### src/rtl/bus_arbiter_2m.sv
// Two-master Wishbone-style arbiter sharing one SRAM slave between the data
// port (m0) and the instruction-fetch port (m1), with a no-response watchdog.
module bus_arbiter_2m #(
  parameter int ADDR_W  = 32,
  parameter int DATA_W  = 32,
  parameter int SEL_W   = 4,
  parameter int TIMEOUT = 255
) (
  input  logic              clk_bus,
  input  logic              rst_bus,
  input  logic [ADDR_W-1:0] m0_adr_i,
  input  logic [ADDR_W-1:0] m1_adr_i,
  input  logic [DATA_W-1:0] m0_dat_i,
  input  logic [DATA_W-1:0] m1_dat_i,
  input  logic [SEL_W-1:0]  m0_sel_i,
  input  logic [SEL_W-1:0]  m1_sel_i,
  input  logic              m0_we_i,
  input  logic              m1_we_i,
  input  logic              m0_cyc_i,
  input  logic              m1_cyc_i,
  input  logic              m0_stb_i,
  input  logic              m1_stb_i,
  output logic [DATA_W-1:0] m0_dat_o,
  output logic [DATA_W-1:0] m1_dat_o,
  output logic              m0_ack_o,
  output logic              m1_ack_o,
  output logic              m0_err_o,
  output logic              m1_err_o,
  output logic              m0_rty_o,
  output logic              m1_rty_o,
  output logic [ADDR_W-1:0] s_adr_o,
  output logic [DATA_W-1:0] s_dat_o,
  output logic [SEL_W-1:0]  s_sel_o,
  output logic              s_we_o,
  output logic              s_cyc_o,
  output logic              s_stb_o,
  input  logic [DATA_W-1:0] s_dat_i,
  input  logic              s_ack_i,
  input  logic              s_err_i,
  input  logic              s_rty_i,
  output logic [1:0]        grant_o,
  output logic              timeout_o
);

  typedef enum logic [1:0] {IDLE, GRANT0, GRANT1} state_t;

  localparam int CNT_W = (TIMEOUT > 0) ? $clog2(TIMEOUT + 1) : 1;
  localparam logic [CNT_W-1:0] TMO_VAL = CNT_W'(TIMEOUT);

  state_t           state;
  logic             last_grant;
  logic [CNT_W-1:0] wd_cnt;
  logic             tmo_q;
  logic             own0;
  logic             own1;
  logic             owner_cyc;
  logic             s_resp;

  assign own0      = (state == GRANT0);
  assign own1      = (state == GRANT1);
  assign owner_cyc = own0 ? m0_cyc_i : m1_cyc_i;
  assign s_resp    = s_ack_i | s_err_i | s_rty_i;

  // While the watchdog pulse is out, the cycle is torn down on the slave side.
  always_comb begin
    s_adr_o = '0;
    s_dat_o = '0;
    s_sel_o = '0;
    s_we_o  = 1'b0;
    s_cyc_o = 1'b0;
    s_stb_o = 1'b0;
    if (own0) begin
      s_adr_o = m0_adr_i;
      s_dat_o = m0_dat_i;
      s_sel_o = m0_sel_i;
      s_we_o  = m0_we_i;
      s_cyc_o = m0_cyc_i & ~tmo_q;
      s_stb_o = m0_cyc_i & m0_stb_i & ~tmo_q;
    end else if (own1) begin
      s_adr_o = m1_adr_i;
      s_dat_o = m1_dat_i;
      s_sel_o = m1_sel_i;
      s_we_o  = m1_we_i;
      s_cyc_o = m1_cyc_i & ~tmo_q;
      s_stb_o = m1_cyc_i & m1_stb_i & ~tmo_q;
    end
  end

  assign m0_dat_o  = s_dat_i;
  assign m1_dat_o  = s_dat_i;
  assign m0_ack_o  = own0 & s_ack_i & ~tmo_q;
  assign m1_ack_o  = own1 & s_ack_i & ~tmo_q;
  assign m0_err_o  = own0 & (s_err_i | tmo_q);
  assign m1_err_o  = own1 & (s_err_i | tmo_q);
  assign m0_rty_o  = own0 & s_rty_i & ~tmo_q;
  assign m1_rty_o  = own1 & s_rty_i & ~tmo_q;
  assign grant_o   = {own1, own0};
  assign timeout_o = tmo_q;

  // last_grant only moves on contended grants, so lone requests don't skew the alternation.
  always_ff @(posedge clk_bus or negedge rst_bus) begin
    if (!rst_bus) begin
      state      <= IDLE;
      last_grant <= 1'b1;
      wd_cnt     <= '0;
      tmo_q      <= 1'b0;
    end else begin
      tmo_q <= 1'b0;
      case (state)
        IDLE: begin
          wd_cnt <= '0;
          if (m0_cyc_i && m1_cyc_i) begin
            if (last_grant) begin
              state      <= GRANT0;
              last_grant <= 1'b0;
            end else begin
              state      <= GRANT1;
              last_grant <= 1'b1;
            end
          end else if (m0_cyc_i) begin
            state <= GRANT0;
          end else if (m1_cyc_i) begin
            state <= GRANT1;
          end
        end
        GRANT0, GRANT1: begin
          if (tmo_q || !owner_cyc) begin
            state  <= IDLE;
            wd_cnt <= '0;
          end else if (TIMEOUT > 0) begin
            if (s_resp) begin
              wd_cnt <= '0;
            end else if (s_stb_o) begin
              if (wd_cnt == TMO_VAL) tmo_q <= 1'b1;
              else                   wd_cnt <= wd_cnt + 1'b1;
            end
          end
        end
        default: state <= IDLE;
      endcase
    end
  end

endmodule

### config.mk
export PLATFORM = ihp-sg13g2
export DESIGN_NAME = bus_arbiter_2m
export DESIGN_NICKNAME = d
export VERILOG_FILES = /design/src/rtl/bus_arbiter_2m.sv
export SDC_FILE = /design/constraint.sdc
export NUM_CORES = 1
export LEC_CHECK = 0
export BUFFER_PORTS_ARGS = -buffer_cell sg13g2_buf_2
export CORE_MARGIN = 18
export CORE_UTILIZATION = 31
export DETAILED_ROUTE_END_ITERATION = 10
export PLACE_DENSITY = 0.82
export SKIP_CTS_REPAIR_TIMING = 1
export SYNTH_ARGS = -nofsm -noshare
export SYNTH_HDL_FRONTEND = slang
export SYNTH_SLANG_ARGS = --single-unit
### constraint.sdc
create_clock -name clk_bus -period 1.5 [get_ports clk_bus]
set_input_delay 0.075 -clock clk_bus [delete_from_list [all_inputs] [get_ports clk_bus]]
set_output_delay 0.075 -clock clk_bus [all_outputs]
set_load 0.01 [all_outputs]
# After elaboration in Yosys (flattened, before gate mapping)
# Cells that the tools add are included.
[op_classes] add_sub_neg=1 mul=0 n_div=0 order_cmp=0 n_eq_ne=7 shift=0 mux=30 bitwise=20 reduce_logical=9
[op_table] operator="$mux W32" n=4
[op_table] operator="$mux W8" n=4
[op_table] operator="$and A1 B1 Y1" n=16
[op_table] operator="$pmux W8 S2" n=1
[op_table] operator="$mux W1" n=13
[op_table] operator="$ne A4 B4 Y1 const B" n=3
[op_table] operator="$mux W2" n=5
[op_table] operator="$add A8 B1 Y8 const B" n=1
[op_table] operator="$eq A8 B8 Y1 const B" n=1
[op_table] operator="$mux W4" n=2
[op_table] operator="$pmux W2 S2" n=1
[op_table] operator="$reduce_and A2 Y1" n=2
[op_table] operator="$or A1 B1 Y1" n=3
[op_table] operator="$reduce_and A3 Y1" n=1
[op_table] operator="$eq A2 B1 Y1 const B" n=1
[op_table] operator="$eq A2 B2 Y1 const B" n=1
[op_table] operator="$logic_not A2 Y1" n=1
[op_table] operator="$ne A2 B2 Y1 const B" n=1
[op_table] operator="$reduce_bool A2 Y1" n=1
[op_table] operator="$reduce_or A2 Y1" n=1
[op_table] operator="$logic_and A1 B1 Y1" n=1
[op_table] operator="$logic_not A1 Y1" n=1
[op_table] operator="$logic_or A1 B1 Y1" n=1
[op_table] operator="$not A1 Y1" n=1
[totals] reg_bits=12 latch_bits=0 mem_bits_rw=0 romBits=0 n_memories=0

# Depth between registers and ports, before layout
# Gate-level depths: netlist of the first run.
[depth] word_depth=8 mapped_depth=6

# Least setup slack after synthesis of the first run
# No wires, ideal clock.
[synth_timing] kind="register -> register" startpoint="reg state[1]" endpoint="reg wd_cnt[7]" setup_time_ns=0.121 t_arrival_ns=0.936 slack_ns=0.443 stages_incl_launch_ff=6 path_buffers=0 period_less_slack_ns=1.057 cell_sequence="dfrbpq_1 and3_1 a22oi_1 or4_1 or4_1 a21oi_2"
[synth_via] elab_chain_len=6
[synth_rtl] item="start, declared" line="50" rtl="state_t state;"
[synth_rtl] item="start signal, assigned" line="103" rtl="state <= IDLE;"
[synth_rtl] item="start signal, assigned" line="114" rtl="state <= GRANT0;"
[synth_rtl] item="start signal, assigned" line="117" rtl="state <= GRANT1;"
[synth_rtl] item="$eq A2 B1 Y1" line="59, 109"
[synth_rtl] item="$mux W1" line="61" rtl="assign owner_cyc = own0 ? m0_cyc_i : m1_cyc_i;"
[synth_rtl] item="$logic_not A1 Y1" line="127" rtl="if (tmo_q || !owner_cyc) begin"
[synth_rtl] item="$logic_or A1 B1 Y1" line="127"
[synth_rtl] item="$ne A4 B4 Y1 (no line) / $mux W8 (equally long branches)"
[synth_rtl] item="$reduce_and A3 Y1 (no line) / $pmux W8 S2 (equally long branches)"
[synth_rtl] item="end signal, assigned" line="135" rtl="else wd_cnt <= wd_cnt + 1'b1;"
[synth_rtl] item="end, declared" line="52" rtl="logic [CNT_W-1:0] wd_cnt;"
# Parallel ways exist; a longest one is shown, timed or not.
# A chain may end at the register's enable or synchronous reset.

# Worst setup path in the final report of the first run
[layout_timing] startpoint="reg state[1]" endpoint="out s_sel_o[0]"
[layout_via] elab_chain_len=3
[layout_rtl] item="$eq A2 B2 Y1" line="60" rtl="assign own1 = (state == GRANT1);"
[layout_rtl] item="$mux W4" line="79" rtl="end else if (own1) begin"
[layout_rtl] item="$mux W4 (*)" line="72" rtl="if (own0) begin"
[layout_rtl] item="end, declared" line="33" rtl="output logic [SEL_W-1:0] s_sel_o,"
# Every way passes the cells marked *; elsewhere a longest branch is shown, timed or not.

==> results of run 1 <==
[synthesized netlist by cell type (2+ instances only)]
| cell type | instances | area [sq um] |
|---|---|---|
| nand3b_1 | 2 | 25.4 |
| buf_2 | 2 | 18.1 |
| inv_1 | 79 | 430 |
| nand3_1 | 4 | 36.3 |
| and3_1 | 4 | 50.8 |
| dfrbpq_1 | 12 | 588 |
| nand4_1 | 5 | 54.4 |
| o21ai_1 | 5 | 45.4 |
| buf_1 | 81 | 588 |
| nand2_1 | 3 | 21.8 |
| a22oi_1 | 72 | 781 |
| or4_1 | 4 | 58.1 |
| nand2b_1 | 3 | 27.2 |
| nor2_1 | 12 | 87.1 |
| and2_1 | 7 | 63.5 |
| nor3_1 | 4 | 36.3 |
| a21oi_1 | 7 | 63.5 |
[worst min-delay path by stage]
stage	slack [ns]	cells past startpoint	end	startpoint
4_1_cts	0.1	2	state[1]	m1_cyc_i
5_1_grt	0.11	1	state[1]	rst_bus
6_report	0.10	2	state[1]	m1_cyc_i
2_1_floorplan	0.17	0	last_grant	rst_bus
3_5_place_dp	0.15	0	m0_dat_o[0]	s_dat_i[0]
3_3_place_gp	0.15	0	m0_dat_o[0]	s_dat_i[0]
[sequential cells by signal, summed over array words and instances, names as in the netlist]
register    cells
last_grant      1
state           2
timeout_o       1
wd_cnt          8
[metrics by stage]
| stage | util [%] | std cells | setup WS (ns) |
|---|---|---|---|
| 6_report | 49.4 | 491 | 0.152 |
| 5_1_grt | 49.4 | 491 | 0.0131 |
| 4_1_cts | 49.3 | 491 | 0.0633 |
| 3_5_place_dp | 48.9 | 488 | 0.273 |
| 3_3_place_gp | 48.9 | 488 | 0.316 |
| 2_1_floorplan | - | 314 | 0.443 |
[area by class of cell]
class                   count  area, sq um
multi-input cells         140         1460
flip-flops and latches     12          588
inverters                  79          432
clock buffers               3         43.5
fillers                   616         4940
repair buffers            257         2300
[cells in the final DEF (no fill, tap or decap)]
| cell | synthesis | routed |
|---|---|---|
| a22oi_1 | 72 | 72 |
| nor2b_2 | 1 | 1 |
| a21o_1 | 1 | 1 |
| nand2_2 | 0 | 1 |
| o21ai_1 | 5 | 5 |
| buf_2 | 2 | 230 |
| nand2b_1 | 3 | 3 |
| a21oi_1 | 7 | 7 |
| nor2_1 | 12 | 12 |
| or4_1 | 4 | 4 |
| or3_2 | 1 | 1 |
| and2_1 | 7 | 7 |
| nand2_1 | 3 | 2 |
| inv_2 | 0 | 1 |
| nand4_1 | 5 | 5 |
| xnor2_1 | 1 | 1 |
| mux2_1 | 1 | 1 |
| dfrbpq_1 | 12 | 12 |
| inv_1 | 79 | 78 |
| buf_8 | 0 | 1 |
| nor4_1 | 1 | 1 |
| nand3_1 | 4 | 4 |
| buf_1 | 81 | 26 |
| nor2b_1 | 1 | 1 |
| nor3_1 | 4 | 4 |
| buf_4 | 0 | 3 |
| and3_1 | 4 | 4 |
| a21oi_2 | 1 | 1 |
| nand3b_1 | 2 | 2 |
[report_power, final]
part           total [mW]  switching [mW]  internal (mW)
combinational        1.01           0.524          0.483
sequential          0.482          0.0190          0.463
clock               0.141          0.0669         0.0736
total                1.63           0.610           1.02
[per-layer routing]
metal / global-route usage (%) / vias to the layer above / part of all wire (%) / routed length (um)
Metal1: - / 1342 / - / -
Metal3: 14.5 / 56 / 46 / 6090
Metal5: 0 / - / 0 / 0
Metal4: 0.0517 / 0 / 2.0 / 272
Metal2: 21.7 / 1244 / 52 / 6940
[kinds of logic (layout without fill, tap and decap cells)]
group | after synthesis | count (layout) | share of synthesized area, %
buffers and inverters | 162 | 339 | 33.6
AO/OA/AOI/OAI | 86 | 86 | 29.8
AND/OR/NAND/NOR | 52 | 52 | 16.5
flip-flops | 12 | 12 | 19.1
XOR/XNOR | 1 | 1 | 0.471
multiplexers | 1 | 1 | 0.589
[worst max-delay path, cell delays in order (launching register included)]
cell	delay (ns)
dfrbpq_1	0.23
buf_1	0.11
nand2b_1	0.15
inv_2	0.13
buf_8	0.11
buf_1	0.13
a22oi_1	0.10
inv_1	0.04
buf_2	0.08
==> flow_summary_export.csv, run 1 <==
group,metric,value,unit
drt,drc,0,
cts,cts.path.max_buffers,2,
timing,fanout_violations,0,
grt,grt_pass1_vias,2694,
logic_synthesis,synth-main-ff-cell,"dfrbpq_1",
timing,max_freq,742,MHz
pwr,power.density,338,mW/mm^2
drt,drtPass1Iterations,4,
drt,vias,2642,
logic_synthesis,synth_nets,493,
min_path,hold_path_class,"in2reg",
logic_synthesis,yosysSeqAreaShare,19.1,%
timing,min_period,1.35,ns
timing,fin_skew,0.00162,ns
place,place_congestion,0.553,
cts,cts_tree,"done",
timing,tightest_slew,0.265,ns
logic_synthesis,ys_ff_latch,12,
grt,gr-total-overflow,0,
critical_path,r2r_slack,0.26,ns
layout,final_nets,672,
drt,routedWlPerCell,27.1,um
place,portBuffers,226,
timing,post-route-period-util,89.9,%
drt,initialDrtViolationCount,127,
drt,ant_nets,0,
critical_path,r2r-end,"wd_cnt[7]",
layout,syn_to_final_growth,56.5,%
grt,grt_pass1_wl,18500,um
pwr,vdd_drop_max,3940,uV
critical_path,rr_startpoint,"state[1]",
place,dpl.hpwl,11900,um
logic_synthesis,syn-cell-area,0.00308,sq mm
pwr,p_total,1.63,mW
pwr,leakage,338,nW
cts,clkTransAtPathRegs,0.04,ns
floorplanning,taps,0,
run_status,status,"complete, no violations",
drt,drt-vias-per-instance,5.38,
logic_synthesis,ys.warnings.count,1,
cts,numCtsBuffers,3,
timing,final_max_slew_viol_count,0,
floorplanning,die_area,0.0184,sq mm
logic_synthesis,synth.distinct_cells,25,
layout,drive_gt1_share,48.7,%
timing,setup_viol,0,
timing,rsz0062_at_grt,"false",
grt,grt_start_max_net_pins,9,
floorplanning,std_cell_rows,26,
logic_synthesis,netlist_instances,314,
critical_path,cp_max_fo,8,
layout,design_area,0.00483,sq mm
critical_path,reg2regPathDepth,6,
critical_path,crit_end,"s_sel_o[0]",
grt,antenna_found_initial,0,
timing,tns,0,ns
grt,grt_use_total,8.87,%
critical_path,cp_data_arrival_time,1.27,ns
timing,slew_headroom,89.4,%
cts,clock-sinks,12,
critical_path,critPathLaunchType,"flop",
floorplanning,start_util,31.6,%
logic_synthesis,synth_area_per_cell,9.82,sq um
job,max-cap-violations,0,
critical_path,criticalPathCategory,"reg2out",
cts,htreeDepth,1,
timing,hold_viol,0,
floorplanning,core,0.00977,sq mm
cts,clock_tree.root_cell,"buf_4",
place,placed_area,0.00478,sq mm
critical_path,worstSetupStartpoint,"state[1]",
critical_path,critPathCaptureType,"output pin",
timing,holdWs,0.102,ns
floorplanning,die_h,136,um
cts,clk_latency,0.17,ns
floorplanning,ios,323,
floorplanning,die_w,136,um
layout,num_antenna_cells,0,
drt,finalWirelength,13300,um
critical_path,cp.required,1.42,ns
Power figures use the tool's default switching activity.
==> run 2: changes to the inputs <==
--- a/config.mk
+++ b/config.mk
@@ -7,9 +7,10 @@
 export LEC_CHECK = 0
 export BUFFER_PORTS_ARGS = -buffer_cell sg13g2_buf_2
 export CORE_MARGIN = 18
-export CORE_UTILIZATION = 31
+export CORE_UTILIZATION = 28
 export DETAILED_ROUTE_END_ITERATION = 10
-export PLACE_DENSITY = 0.82
+export PLACE_DENSITY = 0.78
+export REMOVE_ABC_BUFFERS = 1
 export SKIP_CTS_REPAIR_TIMING = 1
 export SYNTH_ARGS = -nofsm -noshare
 export SYNTH_HDL_FRONTEND = slang
==> constraint.sdc (replaced) <==
create_clock -name clk_bus -period 1.1 [get_ports clk_bus]
set_input_delay 0.055 -clock clk_bus [delete_from_list [all_inputs] [get_ports clk_bus]]
set_output_delay 0.055 -clock clk_bus [all_outputs]
set_load 0.01 [all_outputs]
==> run 2 against run 1 <==
Net effect:
- design area grew 11%
- clock skew rose by 0.0044 ns
- wire length up 30%
- first-iteration DRC count grew 80%
- clock-buffer cell count did not move
- via count increased by 11%
- sequential power rose by 37%
- highest routed layer is now Metal5
==> flow_summary_export.csv, run 2 (synthesis gave the netlist of run 1 again) <==
group,metric,value,unit
place,dp.cells,498,
layout,multi_input_area,0.00150,sq mm
cts,clkTransAtPathRegs,0.05,ns
grt,gr-total-overflow,0,
critical_path,critPathMaxStageDelay,0.23,ns
pwr,vdd_drop_max,14700,uV
floorplanning,std_cell_rows,27,
timing,tns,0,ns
place,preCtsSetupSlack,-0.0158,ns
critical_path,critical_path.cell_chain,"and2_1 -> a22oi_1 -> buf_4 -> or3_2 -> o21ai_1 -> nand3_1",
grt,antenna_found_initial,0,
grt,grt_pass1_wl,23300,um
timing,slew_headroom,91.8,%
timing,fanout_violations,0,
layout,drive_gt1_share,52.5,%
layout,final_cells,518,
critical_path,critPathLaunchType,"flop",
timing,post-route-period-util,97.1,%
critical_path,cp.required,1.15,ns
cts,htreeDepth,1,
run_status,status,"complete, no violations",
critical_path,r2r_slack,0.03,ns
floorplanning,die_w,141,um
drt,finalWirelength,17300,um
cts,numCtsBuffers,3,
layout,num_antenna_cells,0,
cts,cts.path.max_buffers,2,
layout,reg_top3,"wd_cnt x8, state x2",
critical_path,critPathCaptureType,"flop",
drt,drtPass1Iterations,4,
cts,clock-sinks,12,
timing,min_period,1.07,ns
layout,final_cell_mix,"buf_2, inv_1, a22oi_1",
floorplanning,die_h,141,um
drt,initialDrtViolationCount,228,
critical_path,cp_data_arrival_time,1.12,ns
pwr,leakage,375,nW
grt,grt_pass1_vias,2986,
layout,seq_area,591,sq um
drt,routedWlPerCell,33.4,um
cts,clk_latency,0.18,ns
floorplanning,ios,323,
job,max-cap-violations,0,
grt,grt_start_max_net_pins,9,
layout,largest_reg_flops,8,
layout,final_common_cell,"buf_2",
floorplanning,core,0.0107,sq mm
timing,hold_viol,0,
floorplanning,die_area,0.0199,sq mm
timing,fin_skew,0.00606,ns
critical_path,path_delay_family,"simple AND/OR/NAND/NOR gates",
timing,rsz0062_at_grt,"true",
critical_path,cp_max_fo,6,
drt,drt-vias-per-instance,5.69,
place,place_congestion,0.735,
timing,max_freq,936,MHz
grt,grt_use_total,11.1,%
timing,setup_viol,0,
drt,drc,0,
drt,ant_nets,0,
layout,syn_to_final_growth,73.2,%
floorplanning,taps,0,
min_path,hold_path_class,"in2reg",
timing,tightest_slew,0.206,ns
pwr,power.density,474,mW/mm^2
cts,clock_tree.root_cell,"buf_4",
critical_path,criticalPathCategory,"reg2reg",
layout,final_nets,699,
drt,vias,2945,
critical_path,cp.buffers_inverters,1,
floorplanning,start_util,28.9,%
place,portBuffers,226,
cts,cts_tree,"done",
critical_path,crit_slowest_cell,"dfrbpq_2",
layout,largest-register,"wd_cnt",
timing,setup_ws,0.0321,ns
timing,final_max_slew_viol_count,0,
layout,fill_cells,667,
place,dpl.hpwl,15000,um
## run 2: cell count changes in the layout (fill, tap and decap cells not counted), sizes merged
| cell | delta |
|---|---|
| buf | +27 |
## run 2: area by class of cell
class / count / area share, %
Inverter: 79 / 8.36
Timing Repair Buffer: 284 / 51.6
Multi-Input combinational cell: 140 / 28.2
Sequential cell: 12 / 11.1
Clock buffer: 3 / 0.815
## run 2: power breakdown
group          internal, mW  switching, mW  total [mW]
combinational         0.872          0.803        1.68
clock                 0.101         0.0985       0.199
sequential            0.635         0.0242       0.659
## run 2: final timing paths
check                      cells past startpoint          to       start
setup / recovery                               6   wd_cnt[4]    state[0]
hold / removal                                 2    state[1]    m1_cyc_i
setup reg to reg                               6   wd_cnt[4]    state[0]
hold reg to reg                                1  last_grant  last_grant
max in group asynchronous                      2   wd_cnt[6]     rst_bus
min in group asynchronous                      1   wd_cnt[5]     rst_bus
## run 2: stage by stage
stage          area [sq um]  hold WS, ns  utilization (%)  total power [mW]
3_3_place_gp           4960        0.110             46.4              2.11
5_1_grt                5340       0.0815             50.0              2.69
4_1_cts                5000       0.0765             46.8              2.35
3_5_place_dp           4960        0.110             46.4              2.15
2_1_floorplan          2480        0.110                -              1.26
6_report               5340       0.0785             50.0              2.53
## run 2: per-layer routing
metal	routed length (um)	global-route usage, %	share of wire, %
Metal2	7270	21.7	42
Metal3	8460	19.8	49
Metal4	538	0	3.1
Metal5	1020	2.55	5.9
==> run 3: changes to the inputs <==
--- a/config.mk
+++ b/config.mk
@@ -11,6 +11,7 @@
 export DETAILED_ROUTE_END_ITERATION = 10
 export PLACE_DENSITY = 0.78
 export REMOVE_ABC_BUFFERS = 1
+export SETUP_SLACK_MARGIN = 0.4
 export SKIP_CTS_REPAIR_TIMING = 1
 export SYNTH_ARGS = -nofsm -noshare
 export SYNTH_HDL_FRONTEND = slang
==> run 3 against run 2 <==
Net effect:
- clock skew decreased by 0.00092 ns
- utilization up 7.1 points
- die area did not move
==> flow_summary_export.csv, run 3 (synthesis gave the netlist of run 1 again) <==
group,metric,value,unit
grt,grt_use_total,11.1,%
critical_path,cp.required,1.14,ns
floorplanning,ios,323,
grt,grt.busiest_layer,"Metal2",
pwr,pwr-share-comb,71.9,%
timing,tightest_slew,0.199,ns
timing,fin_skew,0.00514,ns
layout,design_area,0.00610,sq mm
pwr,p_int,2.02,mW
layout,final_cell_mix,"buf_2, inv_1, a22oi_1",
min_path,hold_path_class,"in2reg",
critical_path,critPathCaptureType,"flop",
drt,finalWirelength,18500,um
layout,drive_gt1_share,54.8,%
layout,reg_top3,"wd_cnt x8, state x2",
drt,wl_metal2,7800,um
pwr,p_total,3.05,mW
layout,largest-register,"wd_cnt",
cts,numCtsBuffers,3,
floorplanning,die_h,141,um
cts,cts_tree,"done",
pwr,p_sw,1.03,mW
grt,gr-total-overflow,0,
drt,wl_metal3,8740,um
grt,grt_pass1_vias,2986,
floorplanning,core,0.0107,sq mm
layout,largest_reg_flops,8,
place,dp.cells,498,
job,max-cap-violations,0,
pwr,power.density,500,mW/mm^2
drt,drtPass1Iterations,4,
timing,holdWs,0.0743,ns
grt,metal2_usage,21.7,%
pwr,leakage,356,nW
grt,grt_start_max_net_pins,9,
layout,final_cells,524,
floorplanning,start_util,28.9,%
layout,num_antenna_cells,0,
critical_path,critPathLaunchType,"flop",
grt,grt.metal4_usage,0,%
floorplanning,die_area,0.0199,sq mm
grt,metal3_usage,19.8,%
timing,slew_headroom,92.1,%
layout,seq_area,591,sq um
drt,wl_metal4,888,um
floorplanning,std_cell_rows,27,
place,dpl.hpwl,15000,um
layout,syn_to_final_growth,97.7,%
cts,htreeDepth,1,
cts,cts.path.max_buffers,2,
cts,clock-sinks,12,
critical_path,cp_data_arrival_time,1.12,ns
critical_path,cp_max_fo,6,
pwr,vdd_drop_max,14700,uV
timing,max_freq,926,MHz
drt,initialDrtViolationCount,349,
drt,ant_nets,0,
pwr,p_seq_share,21.6,%
critical_path,criticalPathCategory,"reg2reg",
place,portBuffers,226,
pwr,clkPwrFrac,6.5,%
drt,drc,0,
drt,drt-vias-per-instance,5.88,
layout,fin_util,57.1,%
run_status,status,"complete, no violations",
drt,routedWlPerCell,35.2,um
cts,clk_latency,0.17,ns
place,place_congestion,0.735,
cts,clock_tree.root_cell,"buf_4",
place,placed_area,0.00496,sq mm
layout,final_nets,705,
floorplanning,taps,0,
timing,final_max_slew_viol_count,0,
timing,rsz0062_at_grt,"true",
timing,fanout_violations,0,
drt,vias,3081,
timing,min_period,1.08,ns
timing,post-route-period-util,98.1,%
layout,multi_input_area,0.00152,sq mm
timing,hold_viol,0,
grt,grt_pass1_wl,23300,um
layout,fill_cells,592,
layout,final_common_cell,"buf_2",
cts,clkTransAtPathRegs,0.05,ns
floorplanning,die_w,141,um
grt,antenna_found_initial,0,
timing,setup_viol,0,
pwr,sw_frac_of_total,33.8,%
==> run 3: cell count changes in the layout (fill, tap and decap cells not counted), sizes merged <==
cell	previous run	this run
buf	287	293
==> run 3: final cells by class <==
class | count | area share [%]
multi-input cells | 140 | 24.9
inverters | 79 | 7.56
clock buffers | 3 | 0.714
repair buffers | 290 | 57.1
flip-flops and latches | 12 | 9.70
==> run 3: per-layer routing <==
layer / vias to the layer above / part of all wire (%)
Metal1: 1418 / -
Metal2: 1399 / 42
Metal3: 200 / 47
Metal4: 64 / 4.8
Metal5: - / 5.6
==> run 3: path summary, 6_finish.rpt <==
kind | end | slack [ns] | depth (start not counted) | startpoint
min | state[1] | 0.07 | 2 | m1_cyc_i
max reg2reg | wd_cnt[1] | 0.02 | 7 | state[0]
min in group asynchronous | wd_cnt[5] | 0.11 | 1 | rst_bus
max | wd_cnt[1] | 0.02 | 7 | state[0]
max in group asynchronous | wd_cnt[4] | 0.73 | 2 | rst_bus
min reg2reg | last_grant | 0.30 | 1 | last_grant
==> run 3: power by group through the flow <==
stage / clock network, mW / registers (mW) / logic (mW)
6_report: 0.197 / 0.660 / 2.19
5_1_grt: 0.218 / 0.662 / 2.33
4_1_cts: 0.203 / 0.653 / 1.49
3_5_place_dp: 0 / 0.663 / 1.48
3_3_place_gp: 0 / 0.660 / 1.45
2_1_floorplan: 0 / 0.660 / 0.602
==> run 3: critical path: stages, from the launching register on <==
cell and delay [ns]:
dfrbpq_2 0.24, and2_1 0.10, a22oi_1 0.11, buf_4 0.12, nor2_2 0.10, buf_1 0.10
nand4_1 0.13, o21ai_1 0.06
==> run 3: through the flow <==
step	setup slack, ns	setup TNS [ns]
2_1_floorplan	-0.292	-20.21
3_3_place_gp	0.0318	0
3_5_place_dp	-0.0158	-0.0745
4_1_cts	-0.221	-10.75
5_1_grt	-0.0386	-0.362
6_report	0.0204	0
